--- src/rtl/alu_exec_pkg.sv ---
`default_nettype none
// ============================================================================
// Module      : alu_exec_pkg
// Description : Shared constants for the MIPS execute stage: datapath width,
//               the 16 alu_ctr operation codes and the write-back selects.
//               Optional feature macro: MULDIV_EN (see alu_core/alu_exec_unit).
// Revision    : 1.0 - initial release
// ============================================================================
package alu_exec_pkg;

    localparam int ALU_WIDTH = 32;

    // alu_ctr operation codes
    localparam logic [3:0] ALU_AND   = 4'd0;
    localparam logic [3:0] ALU_OR    = 4'd1;
    localparam logic [3:0] ALU_ADD   = 4'd2;
    localparam logic [3:0] ALU_XOR   = 4'd3;
    localparam logic [3:0] ALU_NOR   = 4'd4;
    localparam logic [3:0] ALU_SLTU  = 4'd5;
    localparam logic [3:0] ALU_SUB   = 4'd6;
    localparam logic [3:0] ALU_SLT   = 4'd7;
    localparam logic [3:0] ALU_SLL   = 4'd8;
    localparam logic [3:0] ALU_SRL   = 4'd9;
    localparam logic [3:0] ALU_SRA   = 4'd10;
    localparam logic [3:0] ALU_LUI   = 4'd11;
    localparam logic [3:0] ALU_MULT  = 4'd12;
    localparam logic [3:0] ALU_MULTU = 4'd13;
    localparam logic [3:0] ALU_DIV   = 4'd14;
    localparam logic [3:0] ALU_DIVU  = 4'd15;

    // mem_to_reg write-back selects (code 3 yields zero)
    localparam logic [1:0] WB_ALU = 2'd0;
    localparam logic [1:0] WB_MEM = 2'd1;
    localparam logic [1:0] WB_PC4 = 2'd2;

    // Codes 12..15 are exactly the ones with both top bits set.
    function automatic logic is_muldiv(input logic [3:0] ctr);
        return ctr[3] & ctr[2];
    endfunction

endpackage
`default_nettype wire

--- src/rtl/alu_exec_unit_if.sv ---
`default_nettype none
// ============================================================================
// Module      : alu_exec_unit_if
// Description : Execute-stage bus. The master (decode/control side) drives
//               operands, selects and write-back sources; the slave (the
//               execute unit) returns ALU result, flags, HI/LO and wb_data.
// Revision    : 1.0 - initial release
// ============================================================================
interface alu_exec_unit_if;
    import alu_exec_pkg::*;

    logic [ALU_WIDTH-1:0] reg_a;
    logic [ALU_WIDTH-1:0] reg_b;
    logic [4:0]           shamt;
    logic [ALU_WIDTH-1:0] imm;
    logic                 alu_src_a;
    logic                 alu_src_b;
    logic [3:0]           alu_ctr;
    logic [ALU_WIDTH-1:0] mem_data;
    logic [ALU_WIDTH-1:0] pc_plus4;
    logic [1:0]           mem_to_reg;
    logic [ALU_WIDTH-1:0] alu_res;
    logic                 zero;
    logic                 ovf;
    logic [ALU_WIDTH-1:0] hi;
    logic [ALU_WIDTH-1:0] lo;
    logic [ALU_WIDTH-1:0] wb_data;

    modport master (
        output reg_a, reg_b, shamt, imm, alu_src_a, alu_src_b, alu_ctr,
               mem_data, pc_plus4, mem_to_reg,
        input  alu_res, zero, ovf, hi, lo, wb_data
    );

    modport slave (
        input  reg_a, reg_b, shamt, imm, alu_src_a, alu_src_b, alu_ctr,
               mem_data, pc_plus4, mem_to_reg,
        output alu_res, zero, ovf, hi, lo, wb_data
    );

endinterface
`default_nettype wire

--- src/rtl/alu_core.sv ---
`default_nettype none
// ============================================================================
// Module      : alu_core
// Description : Combinational ALU: op decode, result, zero, raw signed
//               overflow and the next-HI/LO values for mul/div.
//               Macro MULDIV_EN: when undefined no mul/div hardware is built
//               and hilo_we_o / hi_next_o / lo_next_o are tied to 0.
// Ports       : op_a_i, op_b_i   - selected operands
//               alu_ctr_i        - operation code
//               result_o, zero_o, ovf_o
//               hilo_we_o        - HI/LO load enable (mul/div, no div-by-0)
//               hi_next_o, lo_next_o
// Revision    : 1.0 - initial release
// ============================================================================
module alu_core
    import alu_exec_pkg::*;
#(
    parameter int WIDTH = ALU_WIDTH
) (
    input  wire logic [WIDTH-1:0] op_a_i,
    input  wire logic [WIDTH-1:0] op_b_i,
    input  wire logic [3:0]       alu_ctr_i,
    output logic      [WIDTH-1:0] result_o,
    output logic                  zero_o,
    output logic                  ovf_o,
    output logic                  hilo_we_o,
    output logic      [WIDTH-1:0] hi_next_o,
    output logic      [WIDTH-1:0] lo_next_o
);

    logic [4:0]       w_shamt;
    logic [WIDTH-1:0] w_sum;
    logic [WIDTH-1:0] w_diff;

    assign w_shamt = op_a_i[4:0];
    assign w_sum   = op_a_i + op_b_i;
    assign w_diff  = op_a_i - op_b_i;

    always_comb begin
        result_o = '0;
        case (alu_ctr_i)
            ALU_AND:  result_o = op_a_i & op_b_i;
            ALU_OR:   result_o = op_a_i | op_b_i;
            ALU_ADD:  result_o = w_sum;
            ALU_XOR:  result_o = op_a_i ^ op_b_i;
            ALU_NOR:  result_o = ~(op_a_i | op_b_i);
            ALU_SLTU: result_o = {{(WIDTH-1){1'b0}}, (op_a_i < op_b_i)};
            ALU_SUB:  result_o = w_diff;
            ALU_SLT:  result_o = {{(WIDTH-1){1'b0}}, ($signed(op_a_i) < $signed(op_b_i))};
            ALU_SLL:  result_o = op_b_i << w_shamt;
            ALU_SRL:  result_o = op_b_i >> w_shamt;
            ALU_SRA:  result_o = $signed(op_b_i) >>> w_shamt;
            ALU_LUI:  result_o = {op_b_i[15:0], 16'h0000};
            default:  result_o = '0;   // mul/div codes produce no ALU result
        endcase
    end

    assign zero_o = (result_o == '0);

    // Raw two's-complement overflow; masking for unsigned forms is done upstream.
    always_comb begin
        ovf_o = 1'b0;
        case (alu_ctr_i)
            ALU_ADD: ovf_o = (op_a_i[WIDTH-1] == op_b_i[WIDTH-1]) &&
                             (w_sum[WIDTH-1] != op_a_i[WIDTH-1]);
            ALU_SUB: ovf_o = (op_a_i[WIDTH-1] != op_b_i[WIDTH-1]) &&
                             (w_diff[WIDTH-1] != op_a_i[WIDTH-1]);
            default: ovf_o = 1'b0;
        endcase
    end

`ifdef MULDIV_EN
    logic [2*WIDTH-1:0] w_prod_s;
    logic [2*WIDTH-1:0] w_prod_u;
    logic               w_div_zero;
    logic               w_div_signed;
    logic [WIDTH-1:0]   w_divisor;
    logic [WIDTH-1:0]   w_dvd;
    logic [WIDTH-1:0]   w_dvs;
    logic [WIDTH-1:0]   w_quo;
    logic [WIDTH-1:0]   w_rem;
    logic [WIDTH-1:0]   w_quo_s;
    logic [WIDTH-1:0]   w_rem_s;

    // Sign-extending to 2*WIDTH makes the low half of a plain product signed.
    assign w_prod_s = {{WIDTH{op_a_i[WIDTH-1]}}, op_a_i} *
                      {{WIDTH{op_b_i[WIDTH-1]}}, op_b_i};
    assign w_prod_u = {{WIDTH{1'b0}}, op_a_i} * {{WIDTH{1'b0}}, op_b_i};

    // A single unsigned divider serves both forms: signed division works on
    // magnitudes and fixes the signs afterwards. The divisor is forced to 1
    // on divide-by-zero only to keep the datapath well defined; the write
    // enable is suppressed in that case anyway.
    assign w_div_zero   = (op_b_i == '0);
    assign w_div_signed = (alu_ctr_i == ALU_DIV);
    assign w_divisor    = w_div_zero ? {{(WIDTH-1){1'b0}}, 1'b1} : op_b_i;
    assign w_dvd        = (w_div_signed && op_a_i[WIDTH-1])    ? -op_a_i    : op_a_i;
    assign w_dvs        = (w_div_signed && w_divisor[WIDTH-1]) ? -w_divisor : w_divisor;
    assign w_quo        = w_dvd / w_dvs;
    assign w_rem        = w_dvd % w_dvs;
    // Quotient truncates toward zero; remainder follows the dividend's sign.
    // 0x80000000 / -1 falls out naturally as 0x80000000 rem 0.
    assign w_quo_s      = (op_a_i[WIDTH-1] ^ op_b_i[WIDTH-1]) ? -w_quo : w_quo;
    assign w_rem_s      = op_a_i[WIDTH-1] ? -w_rem : w_rem;

    always_comb begin
        hi_next_o = '0;
        lo_next_o = '0;
        case (alu_ctr_i)
            ALU_MULT:  {hi_next_o, lo_next_o} = w_prod_s;
            ALU_MULTU: {hi_next_o, lo_next_o} = w_prod_u;
            ALU_DIV: begin
                hi_next_o = w_rem_s;
                lo_next_o = w_quo_s;
            end
            ALU_DIVU: begin
                hi_next_o = w_rem;
                lo_next_o = w_quo;
            end
            default: begin
                hi_next_o = '0;
                lo_next_o = '0;
            end
        endcase
    end

    assign hilo_we_o = is_muldiv(alu_ctr_i) &&
                       !(((alu_ctr_i == ALU_DIV) || (alu_ctr_i == ALU_DIVU)) && w_div_zero);
`else
    assign hilo_we_o = 1'b0;
    assign hi_next_o = '0;
    assign lo_next_o = '0;
`endif

endmodule
`default_nettype wire

--- src/rtl/alu_exec_unit.sv ---
`default_nettype none
// ============================================================================
// Module      : alu_exec_unit
// Description : Execute stage of the single-cycle MIPS datapath: operand
//               muxes, ALU core, HI/LO registers and write-back select.
//               Everything is combinational except HI/LO.
//               Macro MULDIV_EN: defined builds HI/LO and mul/div; undefined
//               ties hi/lo to 0 and codes 12..15 only give alu_res = 0.
// Ports       : clk   - CPU clock (HI/LO update on rising edge)
//               reset - synchronous active-high, clears HI/LO
//               bus   - alu_exec_unit_if.slave (operands, selects, results)
// Revision    : 1.0 - initial release
// ============================================================================
module alu_exec_unit
    import alu_exec_pkg::*;
#(
    parameter int WIDTH = ALU_WIDTH   // only 32 is supported
) (
    input  wire logic       clk,
    input  wire logic       reset,
    alu_exec_unit_if.slave  bus
);

    logic [WIDTH-1:0] w_op_a;
    logic [WIDTH-1:0] w_op_b;
    logic [WIDTH-1:0] w_alu_res;
    logic [WIDTH-1:0] w_hi_next;
    logic [WIDTH-1:0] w_lo_next;
    logic             w_hilo_we;

    assign w_op_a = bus.alu_src_a ? {{(WIDTH-5){1'b0}}, bus.shamt} : bus.reg_a;
    assign w_op_b = bus.alu_src_b ? bus.imm : bus.reg_b;

    alu_core #(
        .WIDTH (WIDTH)
    ) u_alu_core (
        .op_a_i    (w_op_a),
        .op_b_i    (w_op_b),
        .alu_ctr_i (bus.alu_ctr),
        .result_o  (w_alu_res),
        .zero_o    (bus.zero),
        .ovf_o     (bus.ovf),
        .hilo_we_o (w_hilo_we),
        .hi_next_o (w_hi_next),
        .lo_next_o (w_lo_next)
    );

    assign bus.alu_res = w_alu_res;

`ifdef MULDIV_EN
    logic [WIDTH-1:0] hi_q;
    logic [WIDTH-1:0] lo_q;
    logic [WIDTH-1:0] hi_d;
    logic [WIDTH-1:0] lo_d;

    always_comb begin
        hi_d = hi_q;
        lo_d = lo_q;
        if (w_hilo_we) begin
            hi_d = w_hi_next;
            lo_d = w_lo_next;
        end
    end

    // Reset wins over a mul/div in the same cycle.
    always_ff @(posedge clk) begin
        if (reset) begin
            hi_q <= '0;
            lo_q <= '0;
        end else begin
            hi_q <= hi_d;
            lo_q <= lo_d;
        end
    end

    assign bus.hi = hi_q;
    assign bus.lo = lo_q;
`else
    // No HI/LO storage in this build; clock, reset and the core's
    // next-HI/LO outputs have no consumer.
    logic unused_muldiv;
    assign unused_muldiv = ^{clk, reset, w_hilo_we, w_hi_next, w_lo_next};

    assign bus.hi = '0;
    assign bus.lo = '0;
`endif

    always_comb begin
        bus.wb_data = '0;
        case (bus.mem_to_reg)
            WB_ALU:  bus.wb_data = w_alu_res;
            WB_MEM:  bus.wb_data = bus.mem_data;
            WB_PC4:  bus.wb_data = bus.pc_plus4;
            default: bus.wb_data = '0;
        endcase
    end

endmodule
`default_nettype wire

--- src/flat_wrapper.sv ---
// flat-port wrapper written by rule: the top's interface ports become plain ports
module alu_exec_unit_flat import alu_exec_pkg::*;
#(
    parameter int WIDTH = ALU_WIDTH                          
)
  (clk, reset, bus_reg_a, bus_reg_b, bus_shamt, bus_imm, bus_alu_src_a, bus_alu_src_b, bus_alu_ctr, bus_mem_data, bus_pc_plus4, bus_mem_to_reg, bus_alu_res, bus_zero, bus_ovf, bus_hi, bus_lo, bus_wb_data);
  alu_exec_unit_if bus_i ();
  input  wire logic clk;
  input  wire logic reset;
  input wire logic [$bits(bus_i.reg_a)-1:0] bus_reg_a;
  input wire logic [$bits(bus_i.reg_b)-1:0] bus_reg_b;
  input wire logic [$bits(bus_i.shamt)-1:0] bus_shamt;
  input wire logic [$bits(bus_i.imm)-1:0] bus_imm;
  input wire logic [$bits(bus_i.alu_src_a)-1:0] bus_alu_src_a;
  input wire logic [$bits(bus_i.alu_src_b)-1:0] bus_alu_src_b;
  input wire logic [$bits(bus_i.alu_ctr)-1:0] bus_alu_ctr;
  input wire logic [$bits(bus_i.mem_data)-1:0] bus_mem_data;
  input wire logic [$bits(bus_i.pc_plus4)-1:0] bus_pc_plus4;
  input wire logic [$bits(bus_i.mem_to_reg)-1:0] bus_mem_to_reg;
  output wire logic [$bits(bus_i.alu_res)-1:0] bus_alu_res;
  output wire logic [$bits(bus_i.zero)-1:0] bus_zero;
  output wire logic [$bits(bus_i.ovf)-1:0] bus_ovf;
  output wire logic [$bits(bus_i.hi)-1:0] bus_hi;
  output wire logic [$bits(bus_i.lo)-1:0] bus_lo;
  output wire logic [$bits(bus_i.wb_data)-1:0] bus_wb_data;
  assign bus_i.reg_a = bus_reg_a;
  assign bus_i.reg_b = bus_reg_b;
  assign bus_i.shamt = bus_shamt;
  assign bus_i.imm = bus_imm;
  assign bus_i.alu_src_a = bus_alu_src_a;
  assign bus_i.alu_src_b = bus_alu_src_b;
  assign bus_i.alu_ctr = bus_alu_ctr;
  assign bus_i.mem_data = bus_mem_data;
  assign bus_i.pc_plus4 = bus_pc_plus4;
  assign bus_i.mem_to_reg = bus_mem_to_reg;
  assign bus_alu_res = bus_i.alu_res;
  assign bus_zero = bus_i.zero;
  assign bus_ovf = bus_i.ovf;
  assign bus_hi = bus_i.hi;
  assign bus_lo = bus_i.lo;
  assign bus_wb_data = bus_i.wb_data;
  alu_exec_unit #(.WIDTH(WIDTH)) u_core (.clk(clk), .reset(reset), .bus(bus_i));
endmodule
--- config.mk ---
export PLATFORM = ihp-sg13g2
export DESIGN_NAME = alu_exec_unit_flat
export DESIGN_NICKNAME = d
export VERILOG_FILES = /design/src/rtl/alu_exec_pkg.sv /design/src/rtl/alu_exec_unit_if.sv /design/src/rtl/alu_core.sv /design/src/rtl/alu_exec_unit.sv /design/src/flat_wrapper.sv
export SDC_FILE = /design/constraint.sdc
export NUM_CORES = 1
export LEC_CHECK = 0
export BUFFER_PORTS_ARGS = -buffer_cell sg13g2_buf_2
export CAP_MARGIN = 5
export CORE_ASPECT_RATIO = 0.6
export CORE_MARGIN = 20
export CORE_UTILIZATION = 38
export DETAILED_ROUTE_END_ITERATION = 8
export GPL_TIMING_DRIVEN = 0
export PLACE_DENSITY_LB_ADDON = 0.05
export SLEW_MARGIN = 15
export SYNTH_ARGS = -nofsm -noshare
export SYNTH_HDL_FRONTEND = slang
export SYNTH_SLANG_ARGS = --single-unit
--- constraint.sdc ---
create_clock -name vclk -period 9.88
set_input_delay 0.988 -clock vclk [all_inputs]
set_output_delay 0.988 -clock vclk [all_outputs]
set_load 0.01 [all_outputs]
Word level (Yosys, flattened, before mapping)

Index checks and enable logic that the tools add are counted.

Output and inout bits: 130
Word-level logic and storage cells: 38
Input port bits: 175
Flip-flop bits (word level): 0

Reductions and logical operators: 5
Add/sub/neg operators: 2
Bitwise gates (word level): 4
Magnitude comparators: 2
Equal/unequal tests: 17
Muxes and demuxes: 5
Shifts and indexed selects: 3

Operators by type and width:

| kind                                          | count |
|---|---|
| one-hot mux 32 bit (12 select lines)          | 1 |
| one-hot mux 32 bit (3 select lines)           | 1 |
| less-than comparator 32 bit                   | 2 |
| 2-to-1 mux 32 bit                             | 2 |
| adder 32 bit                                  | 1 |
| AND 32 bit                                    | 1 |
| zero test 32 bit                              | 1 |
| inverter 32 bit                               | 1 |
| bitwise OR 32 bit                             | 1 |
| << shifter 32 x 5 -> 32 bit                   | 1 |
| right shift 32 x 5 -> 32 bit                  | 1 |
| >>> shifter 32 x 5 -> 32 bit                  | 1 |
| subtractor 32 bit                             | 1 |
| bitwise XOR 32 bit                            | 1 |
| == test 4 x 3 -> 1 bit, second input constant | 4 |
| == test 4 bit, second input constant          | 4 |
| == test 4 x 2 -> 1 bit, second input constant | 2 |
| == test 4 x 1 -> 1 bit, second input constant | 1 |
| zero test 4 bit                               | 1 |
| inequality test 1 bit                         | 3 |
| == test 2 x 1 -> 1 bit, second input constant | 1 |
| == test 2 bit, second input constant          | 1 |
| logical AND 1 bit                             | 2 |
| zero test 2 bit                               | 1 |
| other kinds (2)                               | 2 |

Logic depth before layout (Yosys ltp)

Gate-level depths: netlist of run 1.

Depth after elaboration: 5
Mapped depth: 23
Gate-level depth less buffers: 15

Hierarchy

Synthesis of run 1 repeated with hierarchy kept, for this count alone.

Cells, all modules: 1936
Area total of the unflattened synthesis: 21197.3 um^2

By module, submodules not included:

| module        | area an instance (um^2) | instances | cells an instance | sequential area each (um^2) |
|---|---|---|---|---|
| alu_core      | 18013.0                 | 1         | 1692              | 0.0 |
| alu_exec_unit | 3184.3                  | 1         | 244               | 0.0 |

Worst setup path after synthesis of run 1

No wires, ideal clock.

Kind: in2out
From: input bus_alu_src_a
To: output bus_zero
Setup slack: 5143 ps
Data arrival time: 3749 ps
Stages: 19
Data required time: 8892 ps
Path buffers: 4
Path through: buf_16 -> mux2_2 -> buf_8 -> buf_2 -> buf_2 -> mux4_1 -> mux2_1 -> mux2_1 -> o21ai_1 -> nand2b_1 -> a221oi_1 -> nand4_1 -> nor4_1 -> nand4_1 -> or4_1 -> or4_1 -> or4_1 -> nor4_2 -> and4_1

Cells in the longest elaborated chain, start to end: 5
Elaborated cells between the ends (all ways): 14
Those cells by class: add/sub (2); order compare (2); shift (3); mux (2); bitwise (4); reduce/logical (1)

Ends and longest elaborated chain:

| item                                                      | line                | source |
|---|---|---|
| start, declared                                           | flat_wrapper.sv:14  | `input wire logic [$bits(bus_i.alu_src_a)-1:0] bus_alu_src_a;` |
| 2-to-1 mux 32 bit (*)                                     | alu_exec_unit.sv:31 | `assign w_op_a = bus.alu_src_a ? {{(WIDTH-5){1'b0}}, bus.shamt} : bus.reg_a;` |
| branches (longest 2 deep; another with subtractor 32 bit) | n/a                 |  |
| one-hot mux 32 bit (12 select lines) (*)                  | alu_core.sv:41      | `case (alu_ctr_i)` |
| zero test 32 bit (*)                                      | alu_core.sv:58      | `assign zero_o = (result_o == '0);` |
| end, declared                                             | flat_wrapper.sv:21  | `output wire logic [$bits(bus_i.zero)-1:0] bus_zero;` |

Mark *: on every way between the ends.

Final worst setup path of run 1

Same ends and word-level chain as after synthesis.

==> flow_metrics.env, run 1 <==
export IMPL_holdWs_ns=2.19
export IMPL_comb_power_share=0.998
export IMPL_synth_xor_area_frac=0.0364
export IMPL_cp_max_fo=8
export IMPL_synth_area_mm2=0.0204
export IMPL_crit_path_frequent_cell="buf_1"
export IMPL_vias_per_cell=6.95
export IMPL_grt_max_degree=9
export IMPL_num_antenna_cells=0
export IMPL_setup_viol=0
export IMPL_peakVddDrop_mv=0.516
export IMPL_vias=16300
export IMPL_track_usage=0.169
export IMPL_seq_cell_power_uw=0
export IMPL_whs_endpoint="bus_wb_data[21]"
export IMPL_synth_seq_area_share=0
export IMPL_synthSimpleGateAreaFrac=0.340
export IMPL_min_path_type="primary input to primary output"
export IMPL_drv_slew=0
export IMPL_first_pass_iters=5
export IMPL_grt_pass1_wl_um=138000
export IMPL_crit_chain="buf_16 -> buf_1 -> mux2_2 -> buf_8 -> buf_1 -> buf_2 -> buf_1 -> buf_2 -> buf_1 -> buf_2 -> buf_1 -> buf_1 -> buf_1 -> mux2_1 -> mux2_1 -> nand2_1 -> a21oi_1 -> nor4_1 -> nand4_1 -> nor4_1 -> nand4_1 -> nor4_2 -> and4_1 -> buf_2"
export IMPL_netlist_area_leader_share=0.131
export IMPL_drv_fanout=0
export IMPL_required_ns=8.89
export IMPL_power_frac_seq=0
export IMPL_row_count=46
export IMPL_drc=0
export IMPL_synthesis_instances=1913
export IMPL_ctsHoldBuffers=0
export IMPL_setup_slack_ns=2.33
export IMPL_area_growth_pct=17.5
export IMPL_p_int_uw=256
export IMPL_nFillCells=3472
export IMPL_design_seq_count=0
export IMPL_fmax_ghz=0.132
export IMPL_finalNetCount=2524
export IMPL_yosys_area_top_type="mux2_1"
export IMPL_core_area_mm2=0.0519
export IMPL_slew_headroom=0.656
export IMPL_hold_violations=0
export IMPL_portBuffers=231
export IMPL_ios=305
export IMPL_die_area_mm2=0.0743
export IMPL_synthTopCellsByCount="buf_1, o21ai_1, nand2_1, nor2_1, mux2_1"
export IMPL_rsz0062_at_grt="false"
export IMPL_overflow=0
export IMPL_ant_nets=0
export IMPL_setup_tns_ns=0
export IMPL_cp_arrival_ns=6.57
export IMPL_tap_cell_count=0
export IMPL_dp_slack_ns=2.29
export IMPL_syn_area_per_cell_um2=10.6
export IMPL_synthTopCellsByArea="mux2_1, o21ai_1, buf_1"
export IMPL_min_from="bus_pc_plus4[21]"
export IMPL_ys_types=38
export IMPL_synth_mux_area_fraction=0.219
export IMPL_die_w_um=339
export IMPL_setup_worst_path_start_class="primary input"
export IMPL_period_share=0.765
export IMPL_die_height_um=219
export IMPL_cts_setup_buffers=0
export IMPL_synth_comb_area_leader="simple AND/OR/NAND/NOR gates"
export IMPL_cts_repair_resized=0
export IMPL_maxCapViolCount=0
export IMPL_seq_area_um2=0
export IMPL_min_path_cells=4
export IMPL_routabilityCongestion=0.729
export IMPL_antenna_found_initial=0
export IMPL_initial_core_util=0.392
export IMPL_max_stage_delay_ns=0.62
export IMPL_wire_per_inst_um=42.4
export IMPL_leakagePower_nw=1830
export IMPL_ys_warn_count=0
export IMPL_finalPower_uw=642
export IMPL_drive_gt1_frac=0.145
export IMPL_switching_share=0.598
export IMPL_period_needed_ns=7.55
export IMPL_final_util=0.461
export IMPL_crit_slowest_cell="nand4_1"
export IMPL_grt_pass1_vias=16200
export IMPL_powerDensity_mw_per_mm2=26.8
export IMPL_critical_path_class="primary input to primary output"
export IMPL_synth_compound_area_share=0.251
export IMPL_p_comb_uw=640
export IMPL_yosysMostFrequentCell="buf_1"
export IMPL_n_clock_buffer=0
export IMPL_status="finished clean"
export IMPL_crit_path_end_kind="primary output"
export IMPL_routed_wl_um=99600
export IMPL_power_leader="combinational cells"
export IMPL_hpwl_um=87700
export IMPL_worst_pin_slew_ns=0.862
export IMPL_drt_iter0_markers=1341
export IMPL_power_switching_uw=384
## how the worst max path moves through the flow
stage	startpoint	to	slack [ns]	depth (start not counted)
3_3_place_gp	bus_alu_src_a	bus_zero	4.01	18
5_1_grt	bus_alu_src_b	bus_zero	2.19	26
4_1_cts	bus_alu_src_b	bus_zero	2.31	26
6_report	bus_alu_src_a	bus_zero	2.33	24
3_5_place_dp	bus_alu_src_b	bus_zero	2.29	26
2_1_floorplan	bus_alu_src_a	bus_zero	5.14	19
## metal layers
metal   global-route usage  wire, um  vias up
Metal1                   -         -     7525
Metal2               0.297     34900     7597
Metal3               0.320     51400      967
Metal4              0.0134      6670      221
Metal5              0.0360      6620        -
## through the flow
step / area [um^2] / cells
final: 23900 / 2347
after global routing: 23900 / 2347
after CTS: 23900 / 2347
after detailed placement: 23900 / 2347
after global placement: 22900 / 2207
after floorplan: 20800 / 1976
## kinds of logic after synthesis
family                 Yosys count
other                            1
AO/OA/AOI/OAI                  502
multiplexers                   195
XOR/XNOR                        51
buffers and inverters          370
AND/OR/NAND/NOR                794
## power by group through the flow
stage                     Clock (mW)  Combinational [mW]  Sequential (mW)
after floorplan                    0               0.388                0
after global placement             0               0.587                0
after detailed placement           0               0.612                0
after CTS                          0               0.615                0
after global routing               0               0.667                0
## cell type report
type,instances,area [um^2],area share
multi-input combinational,1542,17200,0.720
timing repair buffer,371,3110,0.130
buffer,336,2930,0.122
tie,64,464,0.0194
inverter,34,187,0.00781
## layout by cell type, fill, tap and decap left out, drive strengths merged, types with 8 or more instances in the layout
master,synthesis,final
nand2,192,192
a221oi,60,60
mux2,149,149
a21oi,139,139
inv,34,34
a21o,31,31
or3,13,13
nor4,30,30
nand3b,10,10
nor3,58,58
nand4,21,21
a22oi,60,60
or2,23,23
or4,8,8
xnor2,36,36
buf,336,707
and2,37,37
and3,12,12
nand3,72,72
tielo,1,64
nand2b,78,78
nor2,171,171
xor2,15,15
nor2b,64,64
mux4,46,46
o21ai,212,212
## worst max-delay path, delay by kind of cell
kind                   cells  cell delay, ns
and+or+nand+nor            7            1.91
muxes                      3            0.68
AOI/OAI and AO/OA          1            0.06
buffers and inverters     13            2.92
Note: power is estimated with default switching activity, not from simulation.
==> inputs of run 2 (changes only) <==
- ABC_AREA: unset -> 1
- clock period: 9.88 -> 6.2 ns (I/O delays scaled with it)
==> run 2 against run 1 <==
- first-iteration DRC count shrank 15%
- count of clock-buffer cells in the layout is the same
- total power grew 8.7%
- largest power group unchanged
==> flow_metrics.env, run 2 <==
export IMPL_netlist_area_leader_share=0.194
export IMPL_required_ns=5.58
export IMPL_comb_power_share=0.998
export IMPL_drv_fanout=0
export IMPL_synthTopCellsByArea="nand2_1, a21oi_1, o21ai_1"
export IMPL_num_antenna_cells=0
export IMPL_min_path_type="primary input to primary output"
export IMPL_grt_pass1_vias=13600
export IMPL_track_usage=0.151
export IMPL_core_area_mm2=0.0393
export IMPL_p_comb_uw=696
export IMPL_crit_path_end_kind="primary output"
export IMPL_portBuffers=236
export IMPL_finalNetCount=2419
export IMPL_ys_warn_count=0
export IMPL_worst_pin_slew_ns=0.449
export IMPL_synthesis_instances=1847
export IMPL_yosysMostFrequentCell="nand2_1"
export IMPL_p_int_uw=230
export IMPL_drt_iter0_markers=1134
export IMPL_final_common_cell="nand2_1"
export IMPL_power_switching_uw=466
export IMPL_tap_cell_count=0
export IMPL_vias_per_cell=6.23
export IMPL_crit_path_frequent_cell="nand2_1"
export IMPL_holdWs_ns=1.46
export IMPL_grt_max_degree=9
export IMPL_crit_slowest_cell="nor3_1"
export IMPL_leakagePower_nw=1330
export IMPL_initial_core_util=0.394
export IMPL_fin_area_mm2=0.0188
export IMPL_cp_arrival_ns=5.17
export IMPL_area_growth_pct=21.3
export IMPL_slew_headroom=0.821
export IMPL_routabilityCongestion=0.687
export IMPL_finalPower_uw=697
export IMPL_setup_slack_ns=0.414
export IMPL_setup_tns_ns=0
export IMPL_synth_seq_area_share=0
export IMPL_final_util=0.478
export IMPL_max_stage_delay_ns=0.34
export IMPL_hold_violations=0
export IMPL_ys_types=35
export IMPL_drv_slew=0
export IMPL_design_seq_count=0
export IMPL_synthTopCellsByCount="nand2_1, inv_1, nor2_1, a21oi_1, buf_1"
export IMPL_seq_area_um2=0
export IMPL_cts_repair_resized=0
export IMPL_power_frac_seq=0
export IMPL_ant_nets=0
export IMPL_die_area_mm2=0.0590
export IMPL_hpwl_um=62700
export IMPL_cp_max_fo=8
export IMPL_period_needed_ns=5.79
export IMPL_setup_worst_path_start_class="primary input"
export IMPL_peakVddDrop_mv=0.838
export IMPL_switching_share=0.669
export IMPL_die_height_um=196
export IMPL_drc=0
export IMPL_first_pass_iters=6
export IMPL_ios=305
export IMPL_fmax_ghz=0.173
export IMPL_wire_per_inst_um=31.5
export IMPL_n_clock_buffer=0
export IMPL_syn_area_per_cell_um2=8.39
export IMPL_routed_wl_um=70600
export IMPL_overflow=0
export IMPL_dp_slack_ns=0.372
export IMPL_dp_cells=2241
export IMPL_synth_area_mm2=0.0155
export IMPL_grt_pass1_wl_um=101000
export IMPL_seq_cell_power_uw=0
export IMPL_layout_common_cells="nand2_1, buf_1, buf_2"
export IMPL_layout_cells_non_filler=2242
export IMPL_placed_area_mm2=0.0188
export IMPL_maxCapViolCount=0
export IMPL_rsz0062_at_grt="false"
export IMPL_row_count=40
export IMPL_die_w_um=301
export IMPL_setup_viol=0
export IMPL_period_share=0.933
export IMPL_critical_path_class="primary input to primary output"
export IMPL_yosys_area_top_type="nand2_1"
export IMPL_powerDensity_mw_per_mm2=37.1
export IMPL_power_leader="combinational cells"
export IMPL_vias=14000
export IMPL_drive_gt1_frac=0.159
export IMPL_min_path_cells=4
export IMPL_status="finished clean"
export IMPL_antenna_found_initial=0
run 2: changes by cell type after synthesis, moves of 42 or more:
cell	before	now
buf_2	55	13
inv_1	33	219
nor2b_1	64	16
o21ai_1	212	159
nand3_1	72	130
nand2_1	192	413
mux4_1	46	0
buf_1	245	160
mux2_1	147	4
nand2_2	0	76
run 2: power by group through the flow:
stage	Sequential, mW	Combinational (mW)	Clock [mW]
global placement	0	0.643	0
floorplan	0	0.405	0
global route	0	0.745	0
detailed placement	0	0.665	0
CTS	0	0.668	0
run 2: path summary, 6_finish.rpt:
path                             from             end  slack [ns]
worst max-delay path    bus_alu_src_b        bus_zero        0.41
worst min-delay path  bus_pc_plus4[9]  bus_wb_data[9]        1.46
run 2: critical path, delay by kind of cell:
family | cells | cell delay, ns
compound gates | 4 | 0.65
buf+inv | 10 | 1.43
simple gates | 22 | 2.48
run 2: per-layer routing:
metal	vias up	share of wire	wire length (um)	GRT usage
Metal1	6750	-	-	-
Metal2	6318	0.39	27700	0.295
Metal3	747	0.50	35500	0.283
Metal4	144	0.067	4760	0.00746
Metal5	-	0.039	2740	0.0165
run 2: area by class of cell:
| type | instances | area [um^2] |
|---|---|---|
| Buffer | 183 | 1510 |
| Fill cell | 2718 | 20500 |
| Inverter | 223 | 1220 |
| Multi-Input combinational cell | 1440 | 12700 |
| Tie cell | 64 | 464 |
| Timing Repair Buffer | 332 | 2840 |
run 2: cells by family after synthesis:
group | after synthesis | share of synthesized area
mux | 4 | 0.00469
buf+inv | 406 | 0.177
xor+xnor | 8 | 0.00750
compound gates | 449 | 0.287
other cells | 1 | 0.000469
simple gates | 979 | 0.523
run 2: what timing repair did:
action,CTS,global route
setup buffers,0,1
hold buffers,0,0
setup endpoints to repair,0,1
==> inputs of run 3 (changes only) <==
- CORE_ASPECT_RATIO: 0.6 -> 0.8
==> run 3 against run 2 <==
- final cell count about the same
- worst setup slack better by 0.096 ns
- combinational power down 2%
- largest cell class unchanged
- via count up 0.90%
- wire length down 1.1%
- critical path depth down 3
==> flow_metrics.env, run 3 (synthesis results as in run 2) <==
export IMPL_status="finished clean"
export IMPL_period_needed_ns=5.69
export IMPL_fin_area_mm2=0.0188
export IMPL_switching_share=0.664
export IMPL_hold_violations=0
export IMPL_antenna_found_initial=0
export IMPL_slew_headroom=0.834
export IMPL_power_leader="combinational cells"
export IMPL_power_frac_seq=0
export IMPL_die_area_mm2=0.0586
export IMPL_cp_max_fo=8
export IMPL_track_usage=0.150
export IMPL_grt_pass1_vias=13500
export IMPL_placed_area_mm2=0.0188
export IMPL_setup_viol=0
export IMPL_ios=305
export IMPL_seq_area_um2=0
export IMPL_cts_repair_resized=0
export IMPL_powerDensity_mw_per_mm2=36.5
export IMPL_cp_arrival_ns=5.07
export IMPL_power_switching_uw=455
export IMPL_n_clock_buffer=0
export IMPL_critPathLaunch="bus_alu_src_a"
export IMPL_required_ns=5.58
export IMPL_drc=0
export IMPL_portBuffers=236
export IMPL_min_path_type="primary input to primary output"
export IMPL_hpwl_um=62100
export IMPL_critical_path_class="primary input to primary output"
export IMPL_comb_power_share=0.998
export IMPL_peakVddDrop_mv=1.84
export IMPL_min_from="bus_pc_plus4[15]"
export IMPL_tap_cell_count=0
export IMPL_drt_iter0_markers=1296
export IMPL_period_share=0.918
export IMPL_initial_core_util=0.387
export IMPL_final_common_cell="nand2_1"
export IMPL_routabilityCongestion=0.645
export IMPL_ctsHoldBuffers=0
export IMPL_setup_tns_ns=0
export IMPL_p_int_uw=229
export IMPL_maxCapViolCount=0
export IMPL_routed_wl_um=69800
export IMPL_worst_pin_slew_ns=0.416
export IMPL_num_antenna_cells=0
export IMPL_ant_nets=0
export IMPL_max_stage_delay_ns=0.24
export IMPL_overflow=0
export IMPL_drive_gt1_frac=0.159
export IMPL_drv_fanout=0
export IMPL_vias_per_cell=6.29
export IMPL_grt_pass1_wl_um=98900
export IMPL_cts_setup_buffers=0
export IMPL_layout_common_cells="nand2_1, buf_1, buf_2"
export IMPL_die_w_um=266
export IMPL_setup_worst_path_start_class="primary input"
export IMPL_grt_max_degree=9
export IMPL_vias=14100
export IMPL_wire_per_inst_um=31.2
export IMPL_crit_path_frequent_cell="buf_1"
export IMPL_crit_slowest_cell="a22oi_1"
export IMPL_crit_path_end_kind="primary output"
export IMPL_final_util=0.470
export IMPL_area_growth_pct=21.2
export IMPL_seq_cell_power_uw=0
export IMPL_design_seq_count=0
export IMPL_die_height_um=221
export IMPL_row_count=47
export IMPL_p_comb_uw=683
export IMPL_fmax_ghz=0.176
export IMPL_finalNetCount=2418
export IMPL_leakagePower_nw=1350
export IMPL_core_area_mm2=0.0400
export IMPL_drv_slew=0
export IMPL_rsz0062_at_grt="false"
export IMPL_first_pass_iters=5
run 3: metal layers:
metal	wire length (um)	track usage
Metal5	1870	0.0124
Metal4	5230	0.00719
Metal3	34000	0.274
Metal2	28800	0.308
run 3: power by group through the flow:
stage | combinational (mW) | sequential (mW) | clock (mW)
after global routing | 0.739 | 0 | 0
after CTS | 0.661 | 0 | 0
after detailed placement | 0.658 | 0 | 0
after global placement | 0.636 | 0 | 0
after floorplan | 0.405 | 0 | 0
run 3: layout make-up:
class              instances  area, um^2
fillers                 2869       21200
multi-input cells       1440       12700
repair buffers           331        2830
plain buffers            183        1510
inverters                223        1220
tie cells                 64         464
run 3: worst max-delay path, delay by kind of cell:
kind,cells,cell delay [ns]
and+or+nand+nor,16,1.78
buffers and inverters,11,1.63
AOI/OAI and AO/OA,6,1.02
run 3: metrics by stage:
stage | hold WS (ns) | power [mW] | setup slack, ns | std cells
after global placement | 1.46 | 0.636 | 0.827 | 2146
final | 1.46 | 0.685 | 0.510 | 2241
after floorplan | 1.34 | 0.405 | 2.16 | 1910
after detailed placement | 1.46 | 0.658 | 0.554 | 2241
after global routing | 1.47 | 0.739 | 0.0384 | 2241
after CTS | 1.46 | 0.661 | 0.542 | 2241
run 3: worst paths after layout:
kind	depth (start not counted)	endpoint	slack, ns
max	33	bus_zero	0.51
min	4	bus_wb_data[15]	1.46
